`config.mk`:
```
export PLATFORM = asap7
export DESIGN_NAME = lsu_ctrl_flat
export DESIGN_NICKNAME = d
export VERILOG_FILES = /design/src/rtl/lsu_mem_if.sv /design/src/rtl/lsu_ctrl.sv /design/src/flat_wrapper.sv
export SDC_FILE = /design/constraint.sdc
export NUM_CORES = 1
export LEC_CHECK = 0
export BUFFER_PORTS_ARGS = -buffer_cell BUFx2_ASAP7_75t_R
export CAP_MARGIN = 30
export CORE_MARGIN = 2
export CORE_UTILIZATION = 40
export CORNER = BC
export DETAILED_ROUTE_END_ITERATION = 8
export GPL_ROUTABILITY_DRIVEN = 1
export PLACE_DENSITY_LB_ADDON = 0.15
export SYNTH_ARGS = -nofsm -noshare
export SYNTH_HDL_FRONTEND = slang
export SYNTH_SLANG_ARGS = --single-unit
```
`constraint.sdc`:
```
# times in ps, capacitances in fF
create_clock -name clk -period 535 [get_ports clk]
set_clock_uncertainty 5 [all_clocks]
set_input_delay 26.75 -clock clk [delete_from_list [all_inputs] [get_ports clk]]
set_output_delay 26.75 -clock clk [all_outputs]
set_load 2 [all_outputs]
```
`src/rtl/lsu_mem_if.sv`:
```
// Data-memory request/acknowledge bus between the load/store sequencer and memory.
interface lsu_mem_if #(
  parameter int n = 32
);
  logic         mem_req;
  logic         mem_we;
  logic [n-1:0] mem_addr;
  logic [3:0]   mem_be;
  logic [n-1:0] mem_wdata;
  logic         mem_ack;
  logic [n-1:0] mem_rdata;

  modport master (
    output mem_req, mem_we, mem_addr, mem_be, mem_wdata,
    input  mem_ack, mem_rdata
  );

  modport slave (
    input  mem_req, mem_we, mem_addr, mem_be, mem_wdata,
    output mem_ack, mem_rdata
  );
endinterface

```
`src/rtl/lsu_ctrl.sv`:
```
// Multi-cycle load/store sequencer: decodes a memory instruction, runs one
// req/ack transfer and returns an extended load result with fault reporting.
//
// state | meaning
// IDLE  | no transfer, waiting for start
// REQ   | mem_req held until mem_ack or timeout
// DONE  | one-cycle completion (done=1), may accept the next start
module lsu_ctrl #(
  parameter int n       = 32,
  parameter int TIMEOUT = 255
) (
  input  logic         clk,
  input  logic         rst,
  input  logic         start,
  input  logic         MemRw,
  input  logic [2:0]   LoadStoreMode,
  input  logic [n-1:0] addr,
  input  logic [n-1:0] wdata,
  output logic         stall,
  output logic         done,
  output logic         fault,
  output logic [n-1:0] rdata,
  lsu_mem_if.master    mem
);

  typedef enum logic [1:0] {IDLE, REQ, DONE} state_t;

  localparam int CW = (TIMEOUT > 0) ? $clog2(TIMEOUT + 1) : 1;
  localparam logic [CW-1:0] CNT_TC = (TIMEOUT > 0) ? CW'(TIMEOUT - 1) : '0;

  state_t        state;
  logic [2:0]    mode_q;
  logic [1:0]    off_q;
  logic [CW-1:0] cnt;

  logic          illegal;
  logic          misaligned;
  logic [3:0]    be_dec;
  logic [n-1:0]  wdata_dec;
  logic [n-1:0]  shifted;
  logic [n-1:0]  load_val;

  always_comb begin
    if (MemRw)
      illegal = LoadStoreMode[2] | (LoadStoreMode == 3'b011);
    else
      illegal = (LoadStoreMode == 3'b011) | (LoadStoreMode[2:1] == 2'b11);
    misaligned = ((LoadStoreMode[1:0] == 2'b01) & addr[0]) |
                 ((LoadStoreMode[1:0] == 2'b10) & (addr[1:0] != 2'b00));
    case (LoadStoreMode[1:0])
      2'b00: begin
        be_dec    = 4'b0001 << addr[1:0];
        wdata_dec = {(n/8){wdata[7:0]}};
      end
      2'b01: begin
        be_dec    = 4'b0011 << {addr[1], 1'b0};
        wdata_dec = {(n/16){wdata[15:0]}};
      end
      default: begin
        be_dec    = 4'b1111;
        wdata_dec = wdata;
      end
    endcase
  end

  // Extraction works on the captured offset/mode since addr may change during REQ.
  always_comb begin
    shifted = mem.mem_rdata >> {off_q, 3'b000};
    case (mode_q)
      3'b000:  load_val = {{(n-8){shifted[7]}}, shifted[7:0]};
      3'b001:  load_val = {{(n-16){shifted[15]}}, shifted[15:0]};
      3'b100:  load_val = {{(n-8){1'b0}}, shifted[7:0]};
      3'b101:  load_val = {{(n-16){1'b0}}, shifted[15:0]};
      default: load_val = shifted;
    endcase
  end

  assign stall = (state == REQ) | (start & ((state == IDLE) | (state == DONE)));

  always_ff @(posedge clk) begin
    if (rst) begin
      state         <= IDLE;
      done          <= 1'b0;
      fault         <= 1'b0;
      rdata         <= '0;
      mode_q        <= '0;
      off_q         <= '0;
      cnt           <= '0;
      mem.mem_req   <= 1'b0;
      mem.mem_we    <= 1'b0;
      mem.mem_addr  <= '0;
      mem.mem_be    <= '0;
      mem.mem_wdata <= '0;
    end else begin
      case (state)
        IDLE, DONE: begin
          done  <= 1'b0;
          fault <= 1'b0;
          if (start) begin
            mode_q <= LoadStoreMode;
            off_q  <= addr[1:0];
            if (illegal | misaligned) begin
              state <= DONE;
              done  <= 1'b1;
              fault <= 1'b1;
            end else begin
              state         <= REQ;
              cnt           <= '0;
              mem.mem_req   <= 1'b1;
              mem.mem_we    <= MemRw;
              mem.mem_addr  <= {addr[n-1:2], 2'b00};
              mem.mem_be    <= be_dec;
              mem.mem_wdata <= wdata_dec;
            end
          end else begin
            state <= IDLE;
          end
        end
        REQ: begin
          if (mem.mem_ack) begin
            state       <= DONE;
            done        <= 1'b1;
            fault       <= 1'b0;
            mem.mem_req <= 1'b0;
            if (!mem.mem_we)
              rdata <= load_val;
          end else if ((TIMEOUT != 0) && (cnt == CNT_TC)) begin
            state       <= DONE;
            done        <= 1'b1;
            fault       <= 1'b1;
            mem.mem_req <= 1'b0;
          end else if (cnt != '1) begin
            cnt <= cnt + CW'(1);
          end
        end
        default: state <= IDLE;
      endcase
    end
  end

endmodule

```
`src/flat_wrapper.sv`:
```
// flat-port wrapper written by rule: the top's interface ports become plain ports
module lsu_ctrl_flat 
#(
  parameter int n       = 32,
  parameter int TIMEOUT = 255
)
  (clk, rst, start, MemRw, LoadStoreMode, addr, wdata, stall, done, fault, rdata, mem_mem_req, mem_mem_we, mem_mem_addr, mem_mem_be, mem_mem_wdata, mem_mem_ack, mem_mem_rdata);
  lsu_mem_if #(.n(n)) mem_i ();
  input  logic clk;
  input  logic rst;
  input  logic start;
  input  logic MemRw;
  input  logic [2:0] LoadStoreMode;
  input  logic [n-1:0] addr;
  input  logic [n-1:0] wdata;
  output logic stall;
  output logic done;
  output logic fault;
  output logic [n-1:0] rdata;
  output wire logic [$bits(mem_i.mem_req)-1:0] mem_mem_req;
  output wire logic [$bits(mem_i.mem_we)-1:0] mem_mem_we;
  output wire logic [$bits(mem_i.mem_addr)-1:0] mem_mem_addr;
  output wire logic [$bits(mem_i.mem_be)-1:0] mem_mem_be;
  output wire logic [$bits(mem_i.mem_wdata)-1:0] mem_mem_wdata;
  input wire logic [$bits(mem_i.mem_ack)-1:0] mem_mem_ack;
  input wire logic [$bits(mem_i.mem_rdata)-1:0] mem_mem_rdata;
  assign mem_mem_req = mem_i.mem_req;
  assign mem_mem_we = mem_i.mem_we;
  assign mem_mem_addr = mem_i.mem_addr;
  assign mem_mem_be = mem_i.mem_be;
  assign mem_mem_wdata = mem_i.mem_wdata;
  assign mem_i.mem_ack = mem_mem_ack;
  assign mem_i.mem_rdata = mem_mem_rdata;
  lsu_ctrl #(.n(n), .TIMEOUT(TIMEOUT)) u_core (.clk(clk), .rst(rst), .start(start), .MemRw(MemRw), .LoadStoreMode(LoadStoreMode), .addr(addr), .wdata(wdata), .stall(stall), .done(done), .fault(fault), .rdata(rdata), .mem(mem_i));
endmodule
```
`asap7_excerpts/config.mk`:
```
# Excerpt of asap7/config.mk
# The design's config.mk overrides what is set with ?=.
export DONT_USE_CELLS          = *x1p*_ASAP7* *xp*_ASAP7*
export DONT_USE_CELLS          += SDF* ICG*
export PLACE_DENSITY ?= 0.60
export MIN_ROUTING_LAYER       ?= M2
export MIN_CLK_ROUTING_LAYER   ?= M4
export MAX_ROUTING_LAYER       ?= M7
```
`asap7_excerpts/tech.lef`:
```
# Excerpt of asap7/lef/asap7_tech_1x_201209.lef
LAYER M1
  TYPE ROUTING ;
  DIRECTION VERTICAL ;
  PITCH 0.036 ;
  WIDTH 0.018 ;
END M1
LAYER M2
  TYPE ROUTING ;
  DIRECTION HORIZONTAL ;
  WIDTH 0.018 ;
  PITCH 0.045 0.036 ;
END M2
LAYER M3
  TYPE ROUTING ;
  DIRECTION VERTICAL ;
  PITCH 0.036 ;
  WIDTH 0.018 ;
END M3
LAYER M4
  TYPE ROUTING ;
  DIRECTION HORIZONTAL ;
  PITCH 0.048 ;
  WIDTH 0.024 ;
END M4
LAYER M5
  TYPE ROUTING ;
  DIRECTION VERTICAL ;
  PITCH 0.048 ;
  WIDTH 0.024 ;
END M5
LAYER M6
  TYPE ROUTING ;
  DIRECTION HORIZONTAL ;
  PITCH 0.064 ;
  WIDTH 0.032 ;
END M6
LAYER M7
  TYPE ROUTING ;
  DIRECTION VERTICAL ;
  PITCH 0.064 ;
  WIDTH 0.032 ;
  TYPE ROUTING ;
  DIRECTION VERTICAL ;
END M7
# Excerpt of asap7/lef/asap7sc7p5t_28_R_1x_220121a.lef
SITE asap7sc7p5t
  CLASS CORE ;
  SIZE 0.054 BY 0.270 ;
END asap7sc7p5t
```
`asap7_excerpts/setRC.tcl`:
```
# Excerpt of asap7/setRC.tcl
# Resistance in kohm and capacitance in fF, per um of wire. Final timing uses extracted values instead.
set_layer_rc -layer M2 -resistance 4.62311E-02 -capacitance 1.84542E-01
set_layer_rc -layer M3 -resistance 3.63251E-02 -capacitance 1.53955E-01
set_layer_rc -layer M4 -resistance 2.03083E-02 -capacitance 1.89434E-01
set_layer_rc -layer M5 -resistance 1.93005E-02 -capacitance 1.71593E-01
set_layer_rc -layer M6 -resistance 1.18619E-02 -capacitance 1.76146E-01
set_layer_rc -layer M7 -resistance 1.25311E-02 -capacitance 1.47030E-01
set_wire_rc -signal -resistance 3.23151E-02 -capacitance 1.73323E-01
set_wire_rc -clock -resistance 5.13971E-02 -capacitance 1.44549E-01
```
`asap7_excerpts/cells.lib`:
```
/* Excerpt of the cell library that the flow read, with its values unchanged. Cells: for some kinds
   of gate, the type with the most instances after synthesis. It also covers part of the worst setup
   path after layout. Some of that path's arcs have their delay table, in full. Units and nominal
   conditions, the same in each file, are given once. Other cells, attributes and tables are
   omitted. */
/* asap7/lib/NLDM/asap7sc7p5t_INVBUF_RVT_FF_nldm_220122.lib.gz */
library (asap7sc7p5t_INVBUF_RVT_FF_nldm_211120) {
  delay_model : table_lookup;
  capacitive_load_unit (1,ff);
  leakage_power_unit : "1pW";
  time_unit : "1ps";
  voltage_unit : "1V";
  input_threshold_pct_fall : 50;
  input_threshold_pct_rise : 50;
  nom_temperature : 0;
  nom_voltage : 0.77;
  output_threshold_pct_fall : 50;
  output_threshold_pct_rise : 50;
  slew_lower_threshold_pct_fall : 10;
  slew_lower_threshold_pct_rise : 10;
  slew_upper_threshold_pct_fall : 90;
  slew_upper_threshold_pct_rise : 90;
  operating_conditions (PVT_0P77V_0C) {
    process : 1;
    temperature : 0;
    voltage : 0.77;
  }
  lu_table_template (delay_template_7x7_x1) {
    variable_1 : input_net_transition;
    variable_2 : total_output_net_capacitance;
  }
  cell (INVx1_ASAP7_75t_R) {
    area : 0.04374;
    leakage_power () {
      value : 32.6162;
    }
    pin (Y) {
      direction : output;
      function : "!A";
      timing () {
        related_pin : "A";
        timing_sense : negative_unate;
        timing_type : combinational;
        cell_fall (delay_template_7x7_x1) {
          index_1 ("5, 10, 20, 40, 80, 160, 320");
          index_2 ("0.72, 1.44, 2.88, 5.76, 11.52, 23.04, 46.08");
          values ( \
            "4.69356, 6.37879, 9.72935, 16.3992, 29.7051, 56.2699, 109.458", \
            "5.91043, 7.93671, 11.3697, 17.9746, 31.2557, 57.8164, 110.967", \
            "7.4414, 10.1602, 14.3589, 21.2492, 34.4354, 61.0358, 114.182", \
            "9.35102, 13.0167, 18.6943, 27.2499, 40.9069, 67.4718, 120.526", \
            "11.6061, 16.525, 24.021, 35.6269, 53.035, 80.1167, 133.667", \
            "14.0438, 20.6049, 30.6629, 45.8437, 69.4384, 104.651, 159.314", \
            "15.9662, 24.7547, 38.2493, 58.9832, 90.5531, 137.12, 207.424" \
          );
        }
      }
    }
    pin (A) {
      direction : input;
      capacitance : 0.683716;
    }
  }
}
/* asap7/lib/NLDM/asap7sc7p5t_OA_RVT_FF_nldm_211120.lib.gz */
library (asap7sc7p5t_OA_RVT_FF_nldm_211120) {
  lu_table_template (delay_template_7x7_x1) {
    variable_1 : input_net_transition;
    variable_2 : total_output_net_capacitance;
  }
  cell (OA211x2_ASAP7_75t_R) {
    area : 0.11664;
    leakage_power () {
      value : 109.87;
    }
    pin (Y) {
      direction : output;
      function : "(A1 * B * C) + (A2 * B * C)";
    }
    pin (A1) {
      direction : input;
      capacitance : 0.541166;
    }
    pin (A2) {
      direction : input;
      capacitance : 0.570419;
    }
    pin (B) {
      direction : input;
      capacitance : 0.437017;
    }
    pin (C) {
      direction : input;
      capacitance : 0.447261;
    }
  }
  cell (OA21x2_ASAP7_75t_R) {
    area : 0.10206;
    pin (Y) {
      direction : output;
      function : "(A1 * B) + (A2 * B)";
      timing () {
        related_pin : "A2";
        timing_sense : positive_unate;
        timing_type : combinational;
        cell_fall (delay_template_7x7_x1) {
          index_1 ("5, 10, 20, 40, 80, 160, 320");
          index_2 ("1.44, 2.88, 5.76, 11.52, 23.04, 46.08, 92.16");
          values ( \
            "16.8908, 19.3758, 23.4994, 30.7403, 44.3639, 71.1847, 124.669", \
            "18.2879, 20.7219, 24.8418, 32.0861, 45.7278, 72.5619, 126.048", \
            "21.2878, 23.7336, 27.8441, 35.063, 48.6815, 75.5031, 128.989", \
            "25.9783, 28.526, 32.736, 40.0696, 53.6931, 80.4713, 133.941", \
            "32.7493, 35.4234, 39.6951, 47.078, 60.8561, 87.7316, 141.215", \
            "42.1868, 45.1017, 49.6483, 57.189, 70.8879, 97.8209, 151.503", \
            "55.9443, 59.1944, 64.178, 72.1613, 86.1501, 112.922, 166.247" \
          );
        }
      }
    }
    pin (A1) {
      direction : input;
      capacitance : 0.618357;
    }
    pin (A2) {
      direction : input;
      capacitance : 0.64849;
    }
    pin (B) {
      direction : input;
      capacitance : 0.636321;
    }
  }
}
/* asap7/lib/NLDM/asap7sc7p5t_SIMPLE_RVT_FF_nldm_211120.lib.gz */
library (asap7sc7p5t_SIMPLE_RVT_FF_nldm_250407) {
  cell (NAND2x1_ASAP7_75t_R) {
    area : 0.08748;
    cell_leakage_power : 73.0228;
    leakage_power () {
      value : 73.0228;
    }
    pin (Y) {
      direction : output;
      function : "(!A) + (!B)";
    }
    pin (A) {
      direction : input;
      capacitance : 1.07898;
    }
    pin (B) {
      direction : input;
      capacitance : 1.08055;
    }
  }
}
/* asap7/lib/NLDM/asap7sc7p5t_SEQ_RVT_FF_nldm_220123.lib */
library (asap7sc7p5t_SEQ_RVT_FF_nldm_220123) {
  cell (DFFHQNx1_ASAP7_75t_R) {
    area : 0.2916;
    leakage_power () {
      value : 150.698;
    }
    pin (QN) {
      direction : output;
      function : "IQN";
    }
    pin (CLK) {
      direction : input;
      capacitance : 0.52201;
    }
    pin (D) {
      direction : input;
      capacitance : 0.62135;
    }
    ff (IQN,IQNN) {
      clocked_on : "CLK";
      next_state : "!D";
    }
  }
}
```
---- Yosys cells after proc, flatten, opt, wreduce, memory -nomap -nowiden ----
Index checks and enable logic that the tools add are counted.
word-level totals
  flip-flop bits (word level) ............. 117
  latch bits .............................. 0
  RAM bits ................................ 0
  bits in read-only memories .............. 0
  input bits .............................. 104
  output and inout bits ................... 105
  logic and storage cells ................. 83
  memories ................................ 0
operators by class
  add/subtract/negate cells ............... 1
  multipliers ............................. 0
  div/mod/pow operators ................... 0
  $lt $le $gt $ge ......................... 0
  equality and inequality tests ........... 17
  shift operators ......................... 3
  muxes and demuxes ....................... 27
  bitwise gates (word level) .............. 11
  reductions and logical operators ........ 12
operator list
  cell                 number
  $pmux 32 s4          1
  $pmux 32 s2          1
  $mux 8               5
  $shr 32x5->32        1
  $pmux 8 s2           1
  $mux 1               10
  $ne 2x2->1 const B   5
  $add 8x1->8 const B  1
  $eq 8x8->1 const B   1
  $mux 2               4
  $ne 8x8->1 const B   1
  $pmux 4 s2           1
  $eq 2x2->1 const B   3
  $eq 3x3->1 const B   2
  $or 1x1->1           6
  $pmux 1 s2           3
  $reduce_and 3->1     2
  $reduce_and 6->1     1
  $eq 2x1->1 const B   2
  $logic_not 2->1      2
  $pmux 2 s2           1
  $reduce_and 2->1     2
  $reduce_and 4->1     1
  $reduce_bool 2->1    2
  9 further kinds      12

---- Logic depth before layout (Yosys ltp) ----
  depth in word-level cells ............... 7
  gate-level depth with buffers ........... 7
  mapped depth without buffers ............ 5

---- Worst setup path after synthesis ----
No wires, ideal clock.
  path type ............................... register to register
  start ................................... register u_core.cnt[0]
  end ..................................... register u_core.cnt[5]
  library setup time ...................... 15.3 ps
  arrival time ............................ 173.2 ps
  required time ........................... 514.7 ps
  path slack .............................. 341.5 ps
  cell stages (with the launch flop) ...... 6
  buffers on the path ..................... 0
  clock period less this slack ............ 193.5 ps
  path through ............................ DFFHQNx1 -> OR3x1 -> OR2x2 -> OR4x1 -> XOR2x2 -> AND3x1
on the way
  word-level cells in the longest chain between the ends .. 5
  elaborated cells between the ends (all ways) .. 10
  those cells by class .................... 1 x add/sub; 4 x eq/ne; 4 x mux; 1 x reduce/logical
ends and longest elaborated chain
  what                    RTL line         source
  start, declared         lsu_ctrl.sv:34   logic [CW-1:0] cnt;
  start signal, assigned  lsu_ctrl.sv:133  cnt <= cnt + CW'(1);
  $add 8x1->8             lsu_ctrl.sv:133
  $mux 8                  lsu_ctrl.sv:132  end else if (cnt != '1) begin
  $mux 8                  lsu_ctrl.sv:127  end else if ((TIMEOUT != 0) && (cnt == CNT_TC)) begin
  $mux 8                  lsu_ctrl.sv:120  if (mem.mem_ack) begin
  $pmux 8 s2              lsu_ctrl.sv:95   case (state)
Parallel ways exist; a longest one is shown, timed or not. The select of a mux whose other input is x is not followed.
A chain may end at the register's enable or synchronous reset.

---- Worst setup path after layout ----
  start ................................... register u_core.off_q[1]
  end ..................................... register u_core.rdata[31]
on the way
  word-level cells in the longest chain between the ends .. 2
ends and longest elaborated chain
  what                    RTL line         source
  start, declared         lsu_ctrl.sv:33   logic [1:0] off_q;
  start signal, assigned  lsu_ctrl.sv:101  off_q <= addr[1:0];
  $shr 32x5->32           lsu_ctrl.sv:68   shifted = mem.mem_rdata >> {off_q, 3'b000};
  $pmux 32 s4             lsu_ctrl.sv:69   case (mode_q)
  end signal, assigned    lsu_ctrl.sv:126  rdata <= load_val;
  end, declared           lsu_ctrl.sv:22   output logic [n-1:0] rdata,
No other way between the ends.

---- Use of the excerpt's cells after synthesis ----
instances and area
  cell                           number  area of all instances (um2)
  INVx1                          124     5.424
  DFFHQNx1                       117     34.117
  OA211x2                        91      10.614
  NAND2x1                        66      5.774
  OA21x2                         8       0.816
  types not in the excerpt (27)  270     28.810
  total                          676     85.555

---- Cell delays on the worst setup path of the routed design ----
With extracted wires. A load is pins plus wire; the timer also models wire resistance, so a delay can differ from the table's value at that load.
launch
  path type ............................... register to register
  launch clock arrival .................... 59.9 ps
arcs
  cell      arc        transitions   wire delay to the input (ps)  input transition (ps)  load capacitance (fF)  cell delay (ps)
  DFFHQNx1  CLK -> QN  rise -> rise  0.0                           10.1                   13.74                  74.2
  INVx1     A -> Y     rise -> fall  2.2                           90.9                   12.21                  56.0
  OA211x2   C -> Y     fall -> fall  1.3                           79.0                   2.78                   53.6
  OA21x2    A2 -> Y    fall -> fall  0.3                           16.4                   1.09                   19.6
  OA31x2    A1 -> Y    fall -> fall  0.1                           7.2                    18.44                  35.8
  AOI221x1  B2 -> Y    fall -> rise  7.0                           60.6                   0.79                   18.5
end of the path
  arrival time ............................ 328.5 ps
  required time ........................... 576.1 ps
  path slack .............................. 247.6 ps

==> impl_metrics.csv <==
group,metric,value,unit
clocking,cts_buffers,17,
place,dp_cells,947,
logic_synthesis,syn_area,85.56,sq um
clocking,clk_latency,60,ps
finish,syn_to_final_growth,31.63,%
drt,routed_wl,2288,um
drt,first_pass_iters,4,
finish,instances_no_fill,1057,
grt,grt_overflow,0,
drt,m3_length,1017,um
flow_run,max_cap_violations,0,
clocking,clock-sinks,117,
finish,diodes,0,
drt,vias,6957,
logic_synthesis,yosysMostFrequentCell,"INVx1",
timing,worst_pin_slew,172.6,ps
floorplanning,core.rowCount,53,
finish,fin_nets,1043,
finish,final_core_util,54.18,%
grt,grtUsageTotal,7.897,%
timing,finalHoldViolations,0,
logic_synthesis,synth_seq_cells,117,
clocking,cts_tree,"done",
drt,wire_per_inst,2.165,um
timing,finalCritPeriodShare,53.71,%
hold_path,hp-class,"in -> reg",
floorplanning,die_y,18.62,um
logic_synthesis,synth_comb_area_leader,"compound AO/OA/AOI/OAI gates",
logic_synthesis,async_flop_share,0,%
logic_synthesis,yosysTopAreaCell,"DFFHQNx1",
finish,finish.instance_area,112.6,sq um
logic_synthesis,synth_xor_area_share,0.1875,%
worst_setup_path,critPathKind,"reg -> reg",
drt,wirelength_m2,826,um
drt,ant_nets,0,
drt,drc,0,
place,place.detailed.hpwl,1732,um
clocking,cts.reportedPaths.clkPinSlew,11,ps
floorplanning,die_w,18.62,um
grt,first_global_vias,6795,
drt,first_iter_violations,158,
drt,viasPerCell,6.582,
timing,setup_viol_count_final,0,
logic_synthesis,synthCells,676,
timing,rsz0062_at_grt,"no",
timing,fin_crit,287.4,ps
worst_setup_path,crit_path_start_kind,"flop",
logic_synthesis,synthTopCellsByCount,"124 x INVx1, 117 x DFFHQNx1, 91 x OA211x2, 66 x NAND2x1, 41 x AND2x2",
power,pwr_density_cell,9091,nW/um^2
logic_synthesis,yosys.area_share.adder,0,%
worst_setup_path,cp_max_fo,20,
power,ir_drop,0.002521,V
clocking,h-tree-depth,4,
logic_synthesis,ys_warn_count,1,
timing,hold_ws,3.551,ps
floorplanning,coreArea,207.9,sq um
place,port-buffer-count,206,
logic_synthesis,synth-main-ff-cell,"DFFHQNx1",
clocking,cts_setup_buffers,0,
floorplanning,start_util,41.16,%
finish,nFillCells,1088,
place,place_congestion,0.5709,
floorplanning,ioPinCount,209,
logic_synthesis,synth-compound-area-share,29.55,%
drt,dr_wl_m4,265,um
clocking,ctsLongestPathBuffers,2,
logic_synthesis,synth-seq-area-share,39.88,%
clocking,root_buffer,"BUFx4",
floorplanning,dieArea,346.9,sq um
timing,fmax,3480,MHz
logic_synthesis,synth_simple_gate_area_share,18.93,%
worst_setup_path,endpoint_kind,"flop",
logic_synthesis,syn_avg_cell_area,0.1266,sq um
grt,grt_pass1_wl,3540,um
timing,tns,0,ps
timing,slew_headroom,46.08,%
worst_setup_path,critPathArrivalTime,328,ps
worst_setup_path,cp.required,576,ps
timing,drv_slew,0,
logic_synthesis,synth_area_leaders,"DFFHQNx1 40%, OA211x2 12%, NAND2x1 6.7%, INVx1 6.3%, AOI221x1 6.0%",
grt,grt_max_degree,88,
run_status,status,"completed",
power,leakage,70.78,nW
logic_synthesis,yosysTopAreaCellShare,39.88,%
logic_synthesis,ys_types,32,
finish,drive_above_1_share,53.10,%
place,place_area,100.4,sq um
## through the flow
step                      power (mW)  worst slack, ps
after global routing           1.050            235.8
after detailed placement      0.5450            251.1
after CTS                      1.029            251.1
after global placement        0.5438            224.7
after floorplan               0.4963            341.5
final                          1.024            247.6
## report_power, final
group	switching (mW)	internal (mW)
Combinational	0.0850	0.0922
Clock	0.142	0.334
Sequential	0.0124	0.358
## layer usage
layer  global-route usage [%]  up-vias  part of all wire (%)
M1                          -     2800                     -
M2                      15.79     3591                    36
M3                      14.59      416                    44
M4                      4.845      144                    12
M5                      3.708        4                   7.6
M6                          0        2                     0
M7                     0.1637        -                  0.26
## critical path, cell delays in order (launching register included)
cell	delay, ps
DFFHQNx1	74
INVx1	56
OA211x2	54
OA21x2	20
OA31x2	36
AOI221x1	18
## registers in the layout (all words and copies together) (netlist names)
name / flops
u_core.mem.mem_req: 1
u_core.mem.mem_we: 1
u_core.mem.mem_wdata: 32
u_core.fault: 1
u_core.state: 2
u_core.mem.mem_addr: 30
u_core.mem.mem_be: 4
u_core.cnt: 8
u_core.done: 1
u_core.off_q: 2
u_core.rdata: 32
u_core.mode_q: 3
## cell usage in the layout, fill, tap and decap left out, types with 3 or more instances in the layout
cell,instances
BUFx24,3
BUFx2,286
OA211x2,91
AO21x1,32
BUFx4f,4
AND3x1,5
OA21x2,8
OAI21x1,12
NAND2x1,66
OR4x1,5
OR2x2,35
AOI221x1,25
NOR2x1,4
BUFx10,17
AO22x1,16
INVx1,124
AND2x2,41
BUFx12,5
OR3x1,23
BUFx3,3
DFFHQNx1,117
AOI21x1,10
## final timing paths
kind | from | to | slack, ps | cells after the start
worst max-delay path | u_core.off_q[1]$_SDFFE_PP0P_ | u_core.rdata[31]$_SDFFE_PP0P_ | 248 | 5
worst min-delay path | mem_mem_rdata[20] | u_core.rdata[20]$_SDFFE_PP0P_ | 4 | 5
worst min register to register | u_core.cnt[7]$_SDFFE_PP0P_ | u_core.cnt[7]$_SDFFE_PP0P_ | 36 | 1
worst max register to register | u_core.off_q[1]$_SDFFE_PP0P_ | u_core.rdata[31]$_SDFFE_PP0P_ | 248 | 5
## timing repair
action,4_1_cts,5_1_grt
gates resized for setup,0,0
setup endpoints to repair,0,0
hold endpoints to repair,83,0
hold buffers,79,0
## cells by family (layout without fill, tap and decap cells)
group,Yosys count,count (layout)
buffers and inverters,173,447
and+or+nand+nor,182,182
xor gates and xnor gates,1,1
other,1,2
AOI/OAI and AO/OA,202,202
DFF,117,117
## layout make-up
cell class              count  area (sq um)  area share (%)
clock buffers              30         6.386           5.671
clock inverters             1       0.07290         0.06473
inverters                 125         5.497           4.881
multi-input cells         385         41.66           36.99
flip-flops and latches    117         34.12           30.30
well taps                 106         3.091           2.745
tie cells                   2       0.08748         0.07768
repair buffers            291         21.71           19.28
(Power assumes the default switching activity.)
